===== src/rtl/adder_arbiter.sv =====
// Round-robin arbiter sharing one combinational prefix adder between NREQ requesters.
// Optional multi-word lock chains are enabled with `define ADDER_ARB_LOCK_EN.
module adder_arbiter #(
  parameter int NREQ     = 2,
  parameter int IDW      = 1,
  parameter int LEN_DATA = 32
) (
  input  logic                     clk,
  input  logic                     rst,
  input  logic [NREQ-1:0]          req_valid,
  output logic [NREQ-1:0]          req_ready,
  input  logic [NREQ*LEN_DATA-1:0] req_a,
  input  logic [NREQ*LEN_DATA-1:0] req_b,
  input  logic [NREQ-1:0]          req_sub,
`ifdef ADDER_ARB_LOCK_EN
  input  logic [NREQ-1:0]          req_lock,
`endif
  output logic [LEN_DATA-1:0]      add_a,
  output logic [LEN_DATA-1:0]      add_b,
  output logic                     add_cin,
  input  logic [LEN_DATA-1:0]      add_sum,
  input  logic                     add_cout,
  output logic                     rsp_valid,
  input  logic                     rsp_ready,
  output logic [IDW-1:0]           rsp_id,
  output logic [LEN_DATA-1:0]      rsp_sum,
  output logic                     rsp_cout
);

`ifdef ADDER_ARB_LOCK_EN
  typedef enum logic {ARB, LOCKED} state_t;
  state_t         state;
  logic [IDW-1:0] chain_id;
  logic           chain_c;
`endif

  logic [IDW-1:0]      ptr;
  logic [IDW-1:0]      grant_idx;
  logic [IDW-1:0]      scan_idx;
  logic                grant_vld;
  logic                slot_free;
  logic                accept;
  logic [LEN_DATA-1:0] op_a [NREQ];
  logic [LEN_DATA-1:0] op_b [NREQ];

  function automatic logic [IDW-1:0] wrap_inc(input logic [IDW-1:0] i);
    return (int'(i) == NREQ - 1) ? '0 : i + IDW'(1);
  endfunction

  for (genvar gi = 0; gi < NREQ; gi++) begin : g_unpack
    assign op_a[gi] = req_a[gi*LEN_DATA +: LEN_DATA];
    assign op_b[gi] = req_b[gi*LEN_DATA +: LEN_DATA];
  end

  // Circular scan from ptr; an open chain pins the grant to its owner.
  always_comb begin
    grant_vld = 1'b0;
    grant_idx = '0;
    scan_idx  = '0;
    for (int k = 0; k < NREQ; k++) begin
      scan_idx = IDW'((int'(ptr) + k) % NREQ);
      if (!grant_vld && req_valid[scan_idx]) begin
        grant_vld = 1'b1;
        grant_idx = scan_idx;
      end
    end
`ifdef ADDER_ARB_LOCK_EN
    if (state == LOCKED) begin
      grant_vld = 1'b1;
      grant_idx = chain_id;
    end
`endif
  end

  assign slot_free = ~rsp_valid | rsp_ready;
  assign accept    = grant_vld & slot_free & req_valid[grant_idx];

  always_comb begin
    req_ready = '0;
    add_a     = '0;
    add_b     = '0;
    add_cin   = 1'b0;
    if (grant_vld) begin
      if (slot_free) req_ready[grant_idx] = 1'b1;
      add_a   = op_a[grant_idx];
      add_b   = req_sub[grant_idx] ? ~op_b[grant_idx] : op_b[grant_idx];
      add_cin = req_sub[grant_idx];
`ifdef ADDER_ARB_LOCK_EN
      if (state == LOCKED) add_cin = chain_c;
`endif
    end
  end

  always_ff @(posedge clk) begin
    if (rst) begin
      rsp_valid <= 1'b0;
      rsp_sum   <= '0;
      rsp_cout  <= 1'b0;
      rsp_id    <= '0;
      ptr       <= '0;
`ifdef ADDER_ARB_LOCK_EN
      state     <= ARB;
      chain_id  <= '0;
      chain_c   <= 1'b0;
`endif
    end else begin
      if (accept) begin
        rsp_valid <= 1'b1;
        rsp_sum   <= add_sum;
        rsp_cout  <= add_cout;
        rsp_id    <= grant_idx;
      end else if (rsp_ready) begin
        rsp_valid <= 1'b0;
      end
`ifdef ADDER_ARB_LOCK_EN
      case (state)
        ARB: begin
          if (accept) begin
            ptr <= wrap_inc(grant_idx);
            if (req_lock[grant_idx]) begin
              state    <= LOCKED;
              chain_id <= grant_idx;
              chain_c  <= add_cout;
            end
          end
        end
        LOCKED: begin
          if (accept) begin
            chain_c <= add_cout;
            if (!req_lock[grant_idx]) begin
              state <= ARB;
              ptr   <= wrap_inc(chain_id);
            end
          end
        end
        default: state <= ARB;
      endcase
`else
      if (accept) ptr <= wrap_inc(grant_idx);
`endif
    end
  end

endmodule


===== config.mk =====
export PLATFORM = asap7
export DESIGN_NAME = adder_arbiter
export DESIGN_NICKNAME = d
export VERILOG_FILES = /design/src/rtl/adder_arbiter.sv
export SDC_FILE = /design/constraint.sdc
export NUM_CORES = 1
export LEC_CHECK = 0
export BUFFER_PORTS_ARGS = -buffer_cell BUFx2_ASAP7_75t_R
export CAP_MARGIN = 20
export CORE_MARGIN = 2
export CORE_UTILIZATION = 46
export CORNER = BC
export CTS_CLUSTER_DIAMETER = 50
export DETAILED_ROUTE_END_ITERATION = 10
export PLACE_DENSITY = 0.95
export SETUP_SLACK_MARGIN = 2.0
export SKIP_LAST_GASP = 1
export SLEW_MARGIN = 20
export SYNTH_ARGS = -nofsm -noshare
export SYNTH_HDL_FRONTEND = slang
export SYNTH_SLANG_ARGS = --single-unit

===== constraint.sdc =====
# times in ps, capacitances in fF
create_clock -name clk -period 290 [get_ports clk]
set_clock_uncertainty 10 [all_clocks]
set_input_delay 58 -clock clk [delete_from_list [all_inputs] [get_ports clk]]
set_output_delay 58 -clock clk [all_outputs]
set_load 5 [all_outputs]

==> summary.md, run 1 <==
| Metric | Value |
|---|---|
| Post-CTS Setup Bufs | `0` |
| Synth cell count leaders | `65 x OA211x2, 64 x XOR2x2, 36 x DFFHQNx1, 36 x INVx1` |
| Outcome | `finished clean` |
| Max-cap violations | `0` |
| Ratio of final minimum period to clock period | `0.976` |
| Final wirelength | `1720 um` |
| Ratio of cells with drive above 1 in the final layout | `0.706` |
| Number of global-route vias before repair | `4,397` |
| Clk root buf | `BUFx2` |
| Mapped Cells | `350` |
| Leakage | `0.0405 uW` |
| WHS Path Cells | `2` |
| Worst skew pair latency | `38 ps` |
| Seq/Total Area, Yosys | `0.236` |
| Largest net degree at the start of global routing | `67` |
| Routed len/inst | `2.58 um` |
| # rows | `35` |
| Final hold violations | `0` |
| All-Layer GR Usage | `0.103` |
| Worst r2r path cells | `3` |
| Die Y | `13.8 um` |
| Syn nets | `518` |
| Area delta synth->final | `45.9%` |
| DIE AREA | `191 um^2` |
| CP cell instances | `AOI21x1 > BUFx6f > AO22x1 > BUFx2` |
| Highest clock rate | `3530 MHz` |
| Syn Area/Cell | `0.127 um^2` |
| Power per cell area | `11,600 nW/um^2` |
| Critical path type | `flip-flop to output pin` |
| CTS tree | `built` |
| CORE AREA | `92.4 um^2` |
| Ys async rst share | `0` |
| Final Max Tran Viols | `0` |
| Global route total overflow | `0` |
| Post-CTS Hold Fix Bufs | `0` |
| Routed Antenna Nets | `0` |
| Yosys warns | `1` |
| Max VDD drop | `0.00505 V` |
| Global-route wire length before repair | `2500 um` |
| Slew HR | `0.571` |
| Clock H-tree levels | `2` |
| M3 usage | `0.169` |
| DRC | `0` |
| CP max stage delay | `59 ps` |
| Tot Pwr | `751 uW` |
| M4 Track Usage GR | `0.126` |
| Placer Congestion | `0.598` |
| Die X | `13.8 um` |
| Yosys reg bits | `36` |
| Critical path required time | `222 ps` |
| CP max stage cell | `DFFHQNx1` |
| Io pins | `270` |
| Count leader, synth | `OA211x2` |
| CTS Buffer Depth | `2` |
| Count of cell types in the netlist | `19` |
| PortBufs | `269` |
| CP endpoint kind | `output pin` |
| Vias | `4,485` |
| Main synth FF type | `DFFHQNx1` |
| Final net count | `765` |
| RSZ-0062 raised after global routing | `false` |
| Yosys top cell area share | `0.236` |
| # diodes | `0` |
| DP Cell Count | `660` |
| Top Usage Layer GRT | `M3` |
| CTS resizes | `0` |
| Post-Synthesis Cell Area | `44.5 um^2` |
| Number of CTS-inserted buffers | `5` |
| Critical Path Fanout Max | `66` |
| Worst min-delay path class | `input pin to flip-flop` |
| Final cell count without fillers | `668` |
| Crit path time final | `283 ps` |
| Initial DRC count | `133` |
| Type of origin of the critical path | `flip-flop` |
| Via density | `6.71` |
| Setup TNS | `0 ps` |
| Top cells by area, synth | `DFFHQNx1 24%, XOR2x2 23%, OA211x2 17%` |
| Setup violations, final | `0` |
| Slew of the pin with the lowest slew margin | `137 ps` |
| Critical path arrival | `215 ps` |
| Drt first pass iters | `3` |
| Sink Count | `36` |
| M2 Usage GRT | `0.157` |
| Starting Density | `0.482` |
| Clock Pin Slew Worst Setup and Hold Paths | `25 ps` |
| HPWL Detailed | `1480 um` |
| Synth area leader | `DFFHQNx1` |
-- per-stage QoR --
step / util / cell area [um^2] / hold WS (ps) / setup slack (ps)
after CTS: 0.703 / 65.0 / 13.2 / 21.4
after floorplan: - / 44.5 / 43.3 / 63.6
after detailed placement: 0.693 / 64.0 / 46.3 / 31.2
after global routing: 0.703 / 65.0 / 12.8 / 8.82
after global placement: 0.693 / 64.0 / 46.1 / 32.0
final: 0.703 / 65.0 / 13.9 / 7.05
-- worst paths after layout --
check / start / endpoint / slack, ps
worst max register to register: rsp_valid / rsp_sum[3] / 113
worst max-delay path: ptr / add_b[29] / 7
worst min-delay path: rst / ptr / 14
worst min register to register: rsp_sum[16] / rsp_sum[16] / 47
-- power breakdown --
group | switching, uW | leakage, uW | internal, uW
logic | 200 | 0.0340 | 193
clock network | 67.6 | 0.000756 | 72.9
registers | 12.6 | 0.00574 | 205
-- layout make-up --
| type | count | area, um^2 |
|---|---|---|
| clock buffer | 7 | 0.831 |
| clock inverter | 1 | 0.102 |
| fill | 451 | 27.4 |
| inverter | 37 | 1.63 |
| multi-input combinational | 238 | 29.1 |
| sequential | 36 | 10.5 |
| tap | 70 | 2.04 |
| timing repair buffer | 279 | 20.7 |
-- critical path, delay by kind of cell, from the launching register on --
kind / cells / cell delay, ps
buffers and inverters: 2 / 42
AO/OA/AOI/OAI: 2 / 49
flip-flops: 1 / 59
-- registers in the layout, summed over array words and instances, names as in the netlist --
| signal | count |
|---|---|
| ptr | 1 |
| rsp_cout | 1 |
| rsp_id | 1 |
| rsp_sum | 32 |
| rsp_valid | 1 |
-- placed cells by master (no fill, tap or decap), drive strengths merged --
cell,Yosys,final
BUF,39,286
OA211,65,65
XOR2,64,64
INV,37,38
DFFHQN,36,36
AO22,33,33
NAND2,33,33
AO21,32,32
OA21,3,3
NOR2,2,2
AOI211,2,2
OAI22,1,1
AOI21,1,1
OR2,1,1
AND2,1,1
-- cell families after synthesis --
logic type / after synthesis / synth area share
DFF: 36 / 0.236
buffers and inverters: 76 / 0.110
xor gates and xnor gates: 64 / 0.231
and+or+nand+nor: 37 / 0.0727
AOI/OAI and AO/OA: 137 / 0.351
-- layer usage --
| layer | part of all wire | wire (um) |
|---|---|---|
| M7 | 0 | 0 |
| M6 | 0 | 0 |
| M5 | 0.12 | 199 |
| M4 | 0.24 | 406 |
| M2 | 0.27 | 459 |
| M3 | 0.38 | 656 |
(Power assumes the default switching activity.)
==> run 2: changes to the inputs <==
- CORE_UTILIZATION: 46 -> 30
- CTS_CLUSTER_SIZE: not set -> 25
- PLACE_DENSITY: 0.95 -> 0.73
- SLEW_MARGIN: 20 -> 10
==> summary.md, run 2 (synthesis gave the netlist of run 1 again) <==
| Metric | Value |
|---|---|
| Outcome | `finished clean (unchanged)` |
| Worst skew pair latency | `41 ps (was 38 ps)` |
| Final wirelength | `1690 um (was 1720 um)` |
| # rows | `44 (was 35)` |
| Clock share of power | `0.205 (was 0.187)` |
| Post-CTS Hold Fix Bufs | `0 (unchanged)` |
| Clock Pin Slew Worst Setup and Hold Paths | `16 ps (was 25 ps)` |
| Final Max Tran Viols | `0 (unchanged)` |
| Seq pwr share | `0.284 (was 0.289)` |
| Clk root buf | `BUFx4 (was BUFx2)` |
| Type of origin of the critical path | `flip-flop (unchanged)` |
| Drt first pass iters | `4 (was 3)` |
| Slew HR | `0.559 (was 0.571)` |
| Logic pwr share | `0.511 (was 0.523)` |
| Setup violations, final | `0 (unchanged)` |
| Power per cell area | `11,700 nW/um^2 (was 11,600 nW/um^2)` |
| # diodes | `0 (unchanged)` |
| All-Layer GR Usage | `0.0739 (was 0.103)` |
| Slew of the pin with the lowest slew margin | `141 ps (was 137 ps)` |
| CP endpoint kind | `output pin (unchanged)` |
| Critical path required time | `222 ps (about the same)` |
| CORE AREA | `144 um^2 (was 92.4 um^2)` |
| Critical path type | `flip-flop to output pin (unchanged)` |
| Top reg by flops | `rsp_sum (unchanged)` |
| Worst setup margin | `12.4 ps (was 7.05 ps)` |
| Routed len/inst | `2.46 um (was 2.58 um)` |
| Io pins | `270 (unchanged)` |
| CTS Buffer Depth | `2 (unchanged)` |
| Clock H-tree levels | `2 (unchanged)` |
| Sink Count | `36 (unchanged)` |
| Ratio of cells with drive above 1 in the final layout | `0.707 (was 0.706)` |
| Routed Antenna Nets | `0 (unchanged)` |
| Max-cap violations | `0 (unchanged)` |
| Layout fillers | `689 (was 451)` |
| DRC | `0 (unchanged)` |
| Pint | `497 uW (was 471 uW)` |
| Die Y | `16.2 um (was 13.8 um)` |
| Starting Density | `0.310 (was 0.482)` |
| Setup TNS | `0 ps (unchanged)` |
| Tot Pwr | `769 uW (was 751 uW)` |
| Via density | `6.35 (was 6.71)` |
| DIE AREA | `262 um^2 (was 191 um^2)` |
| Worst min-delay path class | `input pin to flip-flop (unchanged)` |
| Worst Hold Slack | `11.7 ps (was 13.9 ps)` |
| PortBufs | `269 (unchanged)` |
| CTS tree | `built (unchanged)` |
| CP max stage delay | `61 ps (was 59 ps)` |
| Post-CTS Setup Bufs | `0 (unchanged)` |
| Vias | `4,366 (was 4,485)` |
| RSZ-0062 raised after global routing | `false (unchanged)` |
| Final net count | `767 (was 765)` |
| Global-route wire length before repair | `2470 um (was 2500 um)` |
| Global route total overflow | `0 (unchanged)` |
| CP max stage cell | `DFFHQNx1 (unchanged)` |
| Most common cell after layout, fill and taps aside | `BUFx2 (unchanged)` |
| Placer Congestion | `0.610 (was 0.598)` |
| NetSw | `273 uW (was 280 uW)` |
| HPWL Detailed | `1460 um (was 1480 um)` |
| Area delta synth->final | `47.9% (was 45.9%)` |
| CTS resizes | `0 (unchanged)` |
| Critical Path Fanout Max | `33 (was 66)` |
| CP cell instances | `OA21x2 > AO22x1 > BUFx2 (was AOI21x1 > BUFx6f > AO22x1 > BUFx2)` |
| Max VDD drop | `0.00378 V (was 0.00505 V)` |
| Critical path arrival | `210 ps (was 215 ps)` |
| Sw frac | `0.354 (was 0.373)` |
| Number of global-route vias before repair | `4,409 (was 4,397)` |
| Largest net degree at the start of global routing | `69 (was 67)` |
| Final hold violations | `0 (unchanged)` |
| Initial DRC count | `121 (was 133)` |
| Leading cell types in the layout, fill and taps excluded | `269 x BUFx2, 65 x OA211x2, 64 x XOR2x2 (was 274 x BUFx2, 65 x OA211x2, 64 x XOR2x2)` |
| Worst slack at placement | `36.3 ps (was 31.2 ps)` |
| Die X | `16.2 um (was 13.8 um)` |
| Highest clock rate | `3600 MHz (was 3530 MHz)` |
| Crit path time final | `278 ps (was 283 ps)` |
| Max FFs per register | `32 (unchanged)` |
| Leakage | `0.0409 uW (was 0.0405 uW)` |
| Ratio of final minimum period to clock period | `0.957 (was 0.976)` |
| Number of CTS-inserted buffers | `5 (unchanged)` |
-- run 2: worst paths after layout --
check | start | endpoint | slack (ps) | cells past startpoint
hold / removal | rst | ptr | 12 | 2
setup / recovery | ptr | add_b[20] | 12 | 3
hold reg to reg | rsp_sum[30] | rsp_sum[30] | 47 | 2
setup reg to reg | rsp_valid | rsp_sum[20] | 100 | 4
-- run 2: area by class of cell --
cell class	count	area (um^2)	area share
inverter	37	1.63	0.0248
timing repair buffer	281	21.0	0.318
sequential	36	10.5	0.159
multi-input combinational	238	29.1	0.442
tap	88	2.57	0.0390
clock buffer	8	1.09	0.0166
-- run 2: worst max-delay path: cells and delay by family, from the launching register on --
kind	cells	cell delay, ps
AO/OA/AOI/OAI	2	75
buffers and inverters	1	20
flip-flops	1	61
-- run 2: per-stage QoR --
stage | util | area [um^2] | std cells
6_report | 0.458 | 65.9 | 688
5_1_grt | 0.458 | 65.9 | 688
4_1_cts | 0.458 | 65.9 | 688
3_5_place_dp | 0.451 | 64.8 | 680
3_3_place_gp | 0.451 | 64.8 | 680
2_1_floorplan | - | 44.5 | 350
-- run 2: layer usage --
layer	vias to the layer above	part of all wire	global-route usage	wire length (um)
M2	2086	0.30	0.122	504
M5	2	0.094	0.0377	159
M7	-	0	0	0
M1	1709	-	-	-
M4	136	0.26	0.0945	433
M6	0	0	0	0
M3	433	0.35	0.118	595
-- run 2: power by group through the flow --
stage               registers (uW)  logic [uW]  clock network, uW
detailed placement             224         394                  0
floorplan                      222         270                  0
global placement               224         392                  0
global route                   219         408                165
finish                         218         393                158
CTS                            218         395                160
==> run 3: changes to the inputs <==
- REMOVE_ABC_BUFFERS: not set -> 1
- clock period: 290 -> 270 ps (I/O delays scaled with it)
==> summary.md, run 3 (synthesis gave the netlist of run 1 again) <==
| Metric | Value |
|---|---|
| Power per cell area | `12,500 nW/um^2 (was 11,700 nW/um^2)` |
| Hold Path Origin | `rst (unchanged)` |
| Type of origin of the critical path | `input pin (was flip-flop)` |
| CP max stage cell | `OA21x2 (was DFFHQNx1)` |
| Routed len/inst | `2.50 um (was 2.46 um)` |
| DIE AREA | `262 um^2 (unchanged)` |
| Tot Pwr | `828 uW (was 769 uW)` |
| DRC | `0 (unchanged)` |
| CP max stage delay | `50 ps (was 61 ps)` |
| Post-CTS Hold Fix Bufs | `0 (unchanged)` |
| # rows | `44 (unchanged)` |
| Max VDD drop | `0.00326 V (was 0.00378 V)` |
| Sink Count | `36 (unchanged)` |
| Most numerous cell on the critical path | `BUFx2` |
| RSZ-0062 raised after global routing | `true (was false)` |
| All-Layer GR Usage | `0.0741 (was 0.0739)` |
| Final wirelength | `1720 um (was 1690 um)` |
| Critical path required time | `206 ps (was 222 ps)` |
| Final hold violations | `0 (unchanged)` |
| FF+latch area | `10.5 um^2 (unchanged)` |
| Most common cell after layout, fill and taps aside | `BUFx2 (unchanged)` |
| Top reg by flops | `rsp_sum (unchanged)` |
| CP cell instances | `BUFx2 > INVx2 > OA21x2 > AO22x1 > BUFx2 (was OA21x2 > AO22x1 > BUFx2)` |
| Worst min-delay path class | `input pin to flip-flop (unchanged)` |
| R2R setup slack | `90 ps (was 100 ps)` |
| Die X | `16.2 um (unchanged)` |
| Multi-input gate area | `29.1 um^2 (unchanged)` |
| Drt first pass iters | `4 (unchanged)` |
| Setup violations, final | `0 (unchanged)` |
| Critical Path Start | `req_valid[1] (was ptr)` |
| Slew HR | `0.557 (was 0.559)` |
| CTS Buffer Depth | `2 (unchanged)` |
| CP endpoint kind | `output pin (unchanged)` |
| PortBufs | `269 (unchanged)` |
| Top Usage Layer GRT | `M2 (unchanged)` |
| Worst skew pair latency | `41 ps (about the same)` |
| Largest net degree at the start of global routing | `64 (was 69)` |
| M3 usage | `0.127 (was 0.118)` |
| Worst slack at placement | `10.3 ps (was 36.3 ps)` |
| Outcome | `finished clean (unchanged)` |
| M4 Track Usage GR | `0.0638 (was 0.0945)` |
| Critical path type | `input pin to output pin (was flip-flop to output pin)` |
| Slew of the pin with the lowest slew margin | `142 ps (was 141 ps)` |
| CORE AREA | `144 um^2 (unchanged)` |
| Io pins | `270 (unchanged)` |
| Highest clock rate | `3810 MHz` |
| # diodes | `0 (unchanged)` |
| Routed Antenna Nets | `0 (unchanged)` |
| Area delta synth->final | `48.4% (was 47.9%)` |
| CTS resizes | `0 (unchanged)` |
| Global route total overflow | `0 (unchanged)` |
| Worst setup margin | `7.42 ps (was 12.4 ps)` |
| Placer Congestion | `0.600 (was 0.610)` |
| Number of CTS-inserted buffers | `5 (unchanged)` |
| Critical Path Fanout Max | `33 (unchanged)` |
| HPWL Detailed | `1470 um (was 1460 um)` |
| Leakage | `0.0411 uW (was 0.0409 uW)` |
| Starting Density | `0.310 (unchanged)` |
| Via density | `6.60 (was 6.35)` |
| Clock H-tree levels | `2 (unchanged)` |
| Ratio of final minimum period to clock period | `0.973` |
| Number of global-route vias before repair | `4,283 (was 4,409)` |
| Max-cap violations | `0 (unchanged)` |
| Clk root buf | `BUFx4 (unchanged)` |
| Ratio of cells with drive above 1 in the final layout | `0.707 (unchanged)` |
| Critical path arrival | `199 ps (was 210 ps)` |
| Max FFs per register | `32 (unchanged)` |
| Layout fillers | `698 (was 689)` |
| Clock Pin Slew Worst Setup and Hold Paths | `17 ps (was 16 ps)` |
| Initial DRC count | `66 (was 121)` |
| Final Max Tran Viols | `0 (unchanged)` |
| Leading cell types in the layout, fill and taps excluded | `269 x BUFx2, 65 x OA211x2, 64 x XOR2x2 (unchanged)` |
| R2R Path Start | `rsp_valid (unchanged)` |
| Post-CTS Setup Bufs | `0 (unchanged)` |
| Global-route wire length before repair | `2480 um (was 2470 um)` |
| Final net count | `767 (unchanged)` |
| Die Y | `16.2 um (unchanged)` |
| Vias | `4,539 (was 4,366)` |
| Crit path time final | `263 ps` |
| M2 Usage GRT | `0.139 (was 0.122)` |
| CTS tree | `built (unchanged)` |
==> run 3: final timing paths <==
check | to | cells past startpoint
min | ptr | 2
max reg2reg | rsp_sum[11] | 4
min reg2reg | rsp_sum[7] | 2
max | add_b[20] | 5
==> run 3: power breakdown <==
group          internal (uW)  total [uW]  switching (uW)
registers                220         233            13.1
logic                    211         423             212
clock network           97.1         171            74.3
==> run 3: layer usage <==
layer,wire (um),vias up
M2,562,2249
M7,0,-
M3,638,441
M6,0,0
M1,-,1709
M5,178,0
M4,337,140
==> run 3: worst max-delay path, delay by kind of cell <==
kind                   cells  cell delay, ps
buffers and inverters      3              58
AO/OA/AOI/OAI              2              77
==> run 3: final cells by class <==
type / count / share of cell area
multi-input combinational: 238 / 0.441
inverter: 37 / 0.0247
clock inverter: 1 / 0.00154
tap: 88 / 0.0388
timing repair buffer: 281 / 0.321
sequential: 36 / 0.159
clock buffer: 7 / 0.0148
==> run 3: per-stage QoR <==
stage	setup TNS, ps	util	cells	hold slack, ps	area (um^2)
global route	0	0.460	688	7.70	66.1
floorplan	-3882	-	311	39.3	41.3
finish	0	0.460	688	7.94	66.1
global placement	0	0.452	680	46.4	65.0
CTS	0	0.460	688	7.82	66.1
detailed placement	0	0.452	680	46.4	65.0
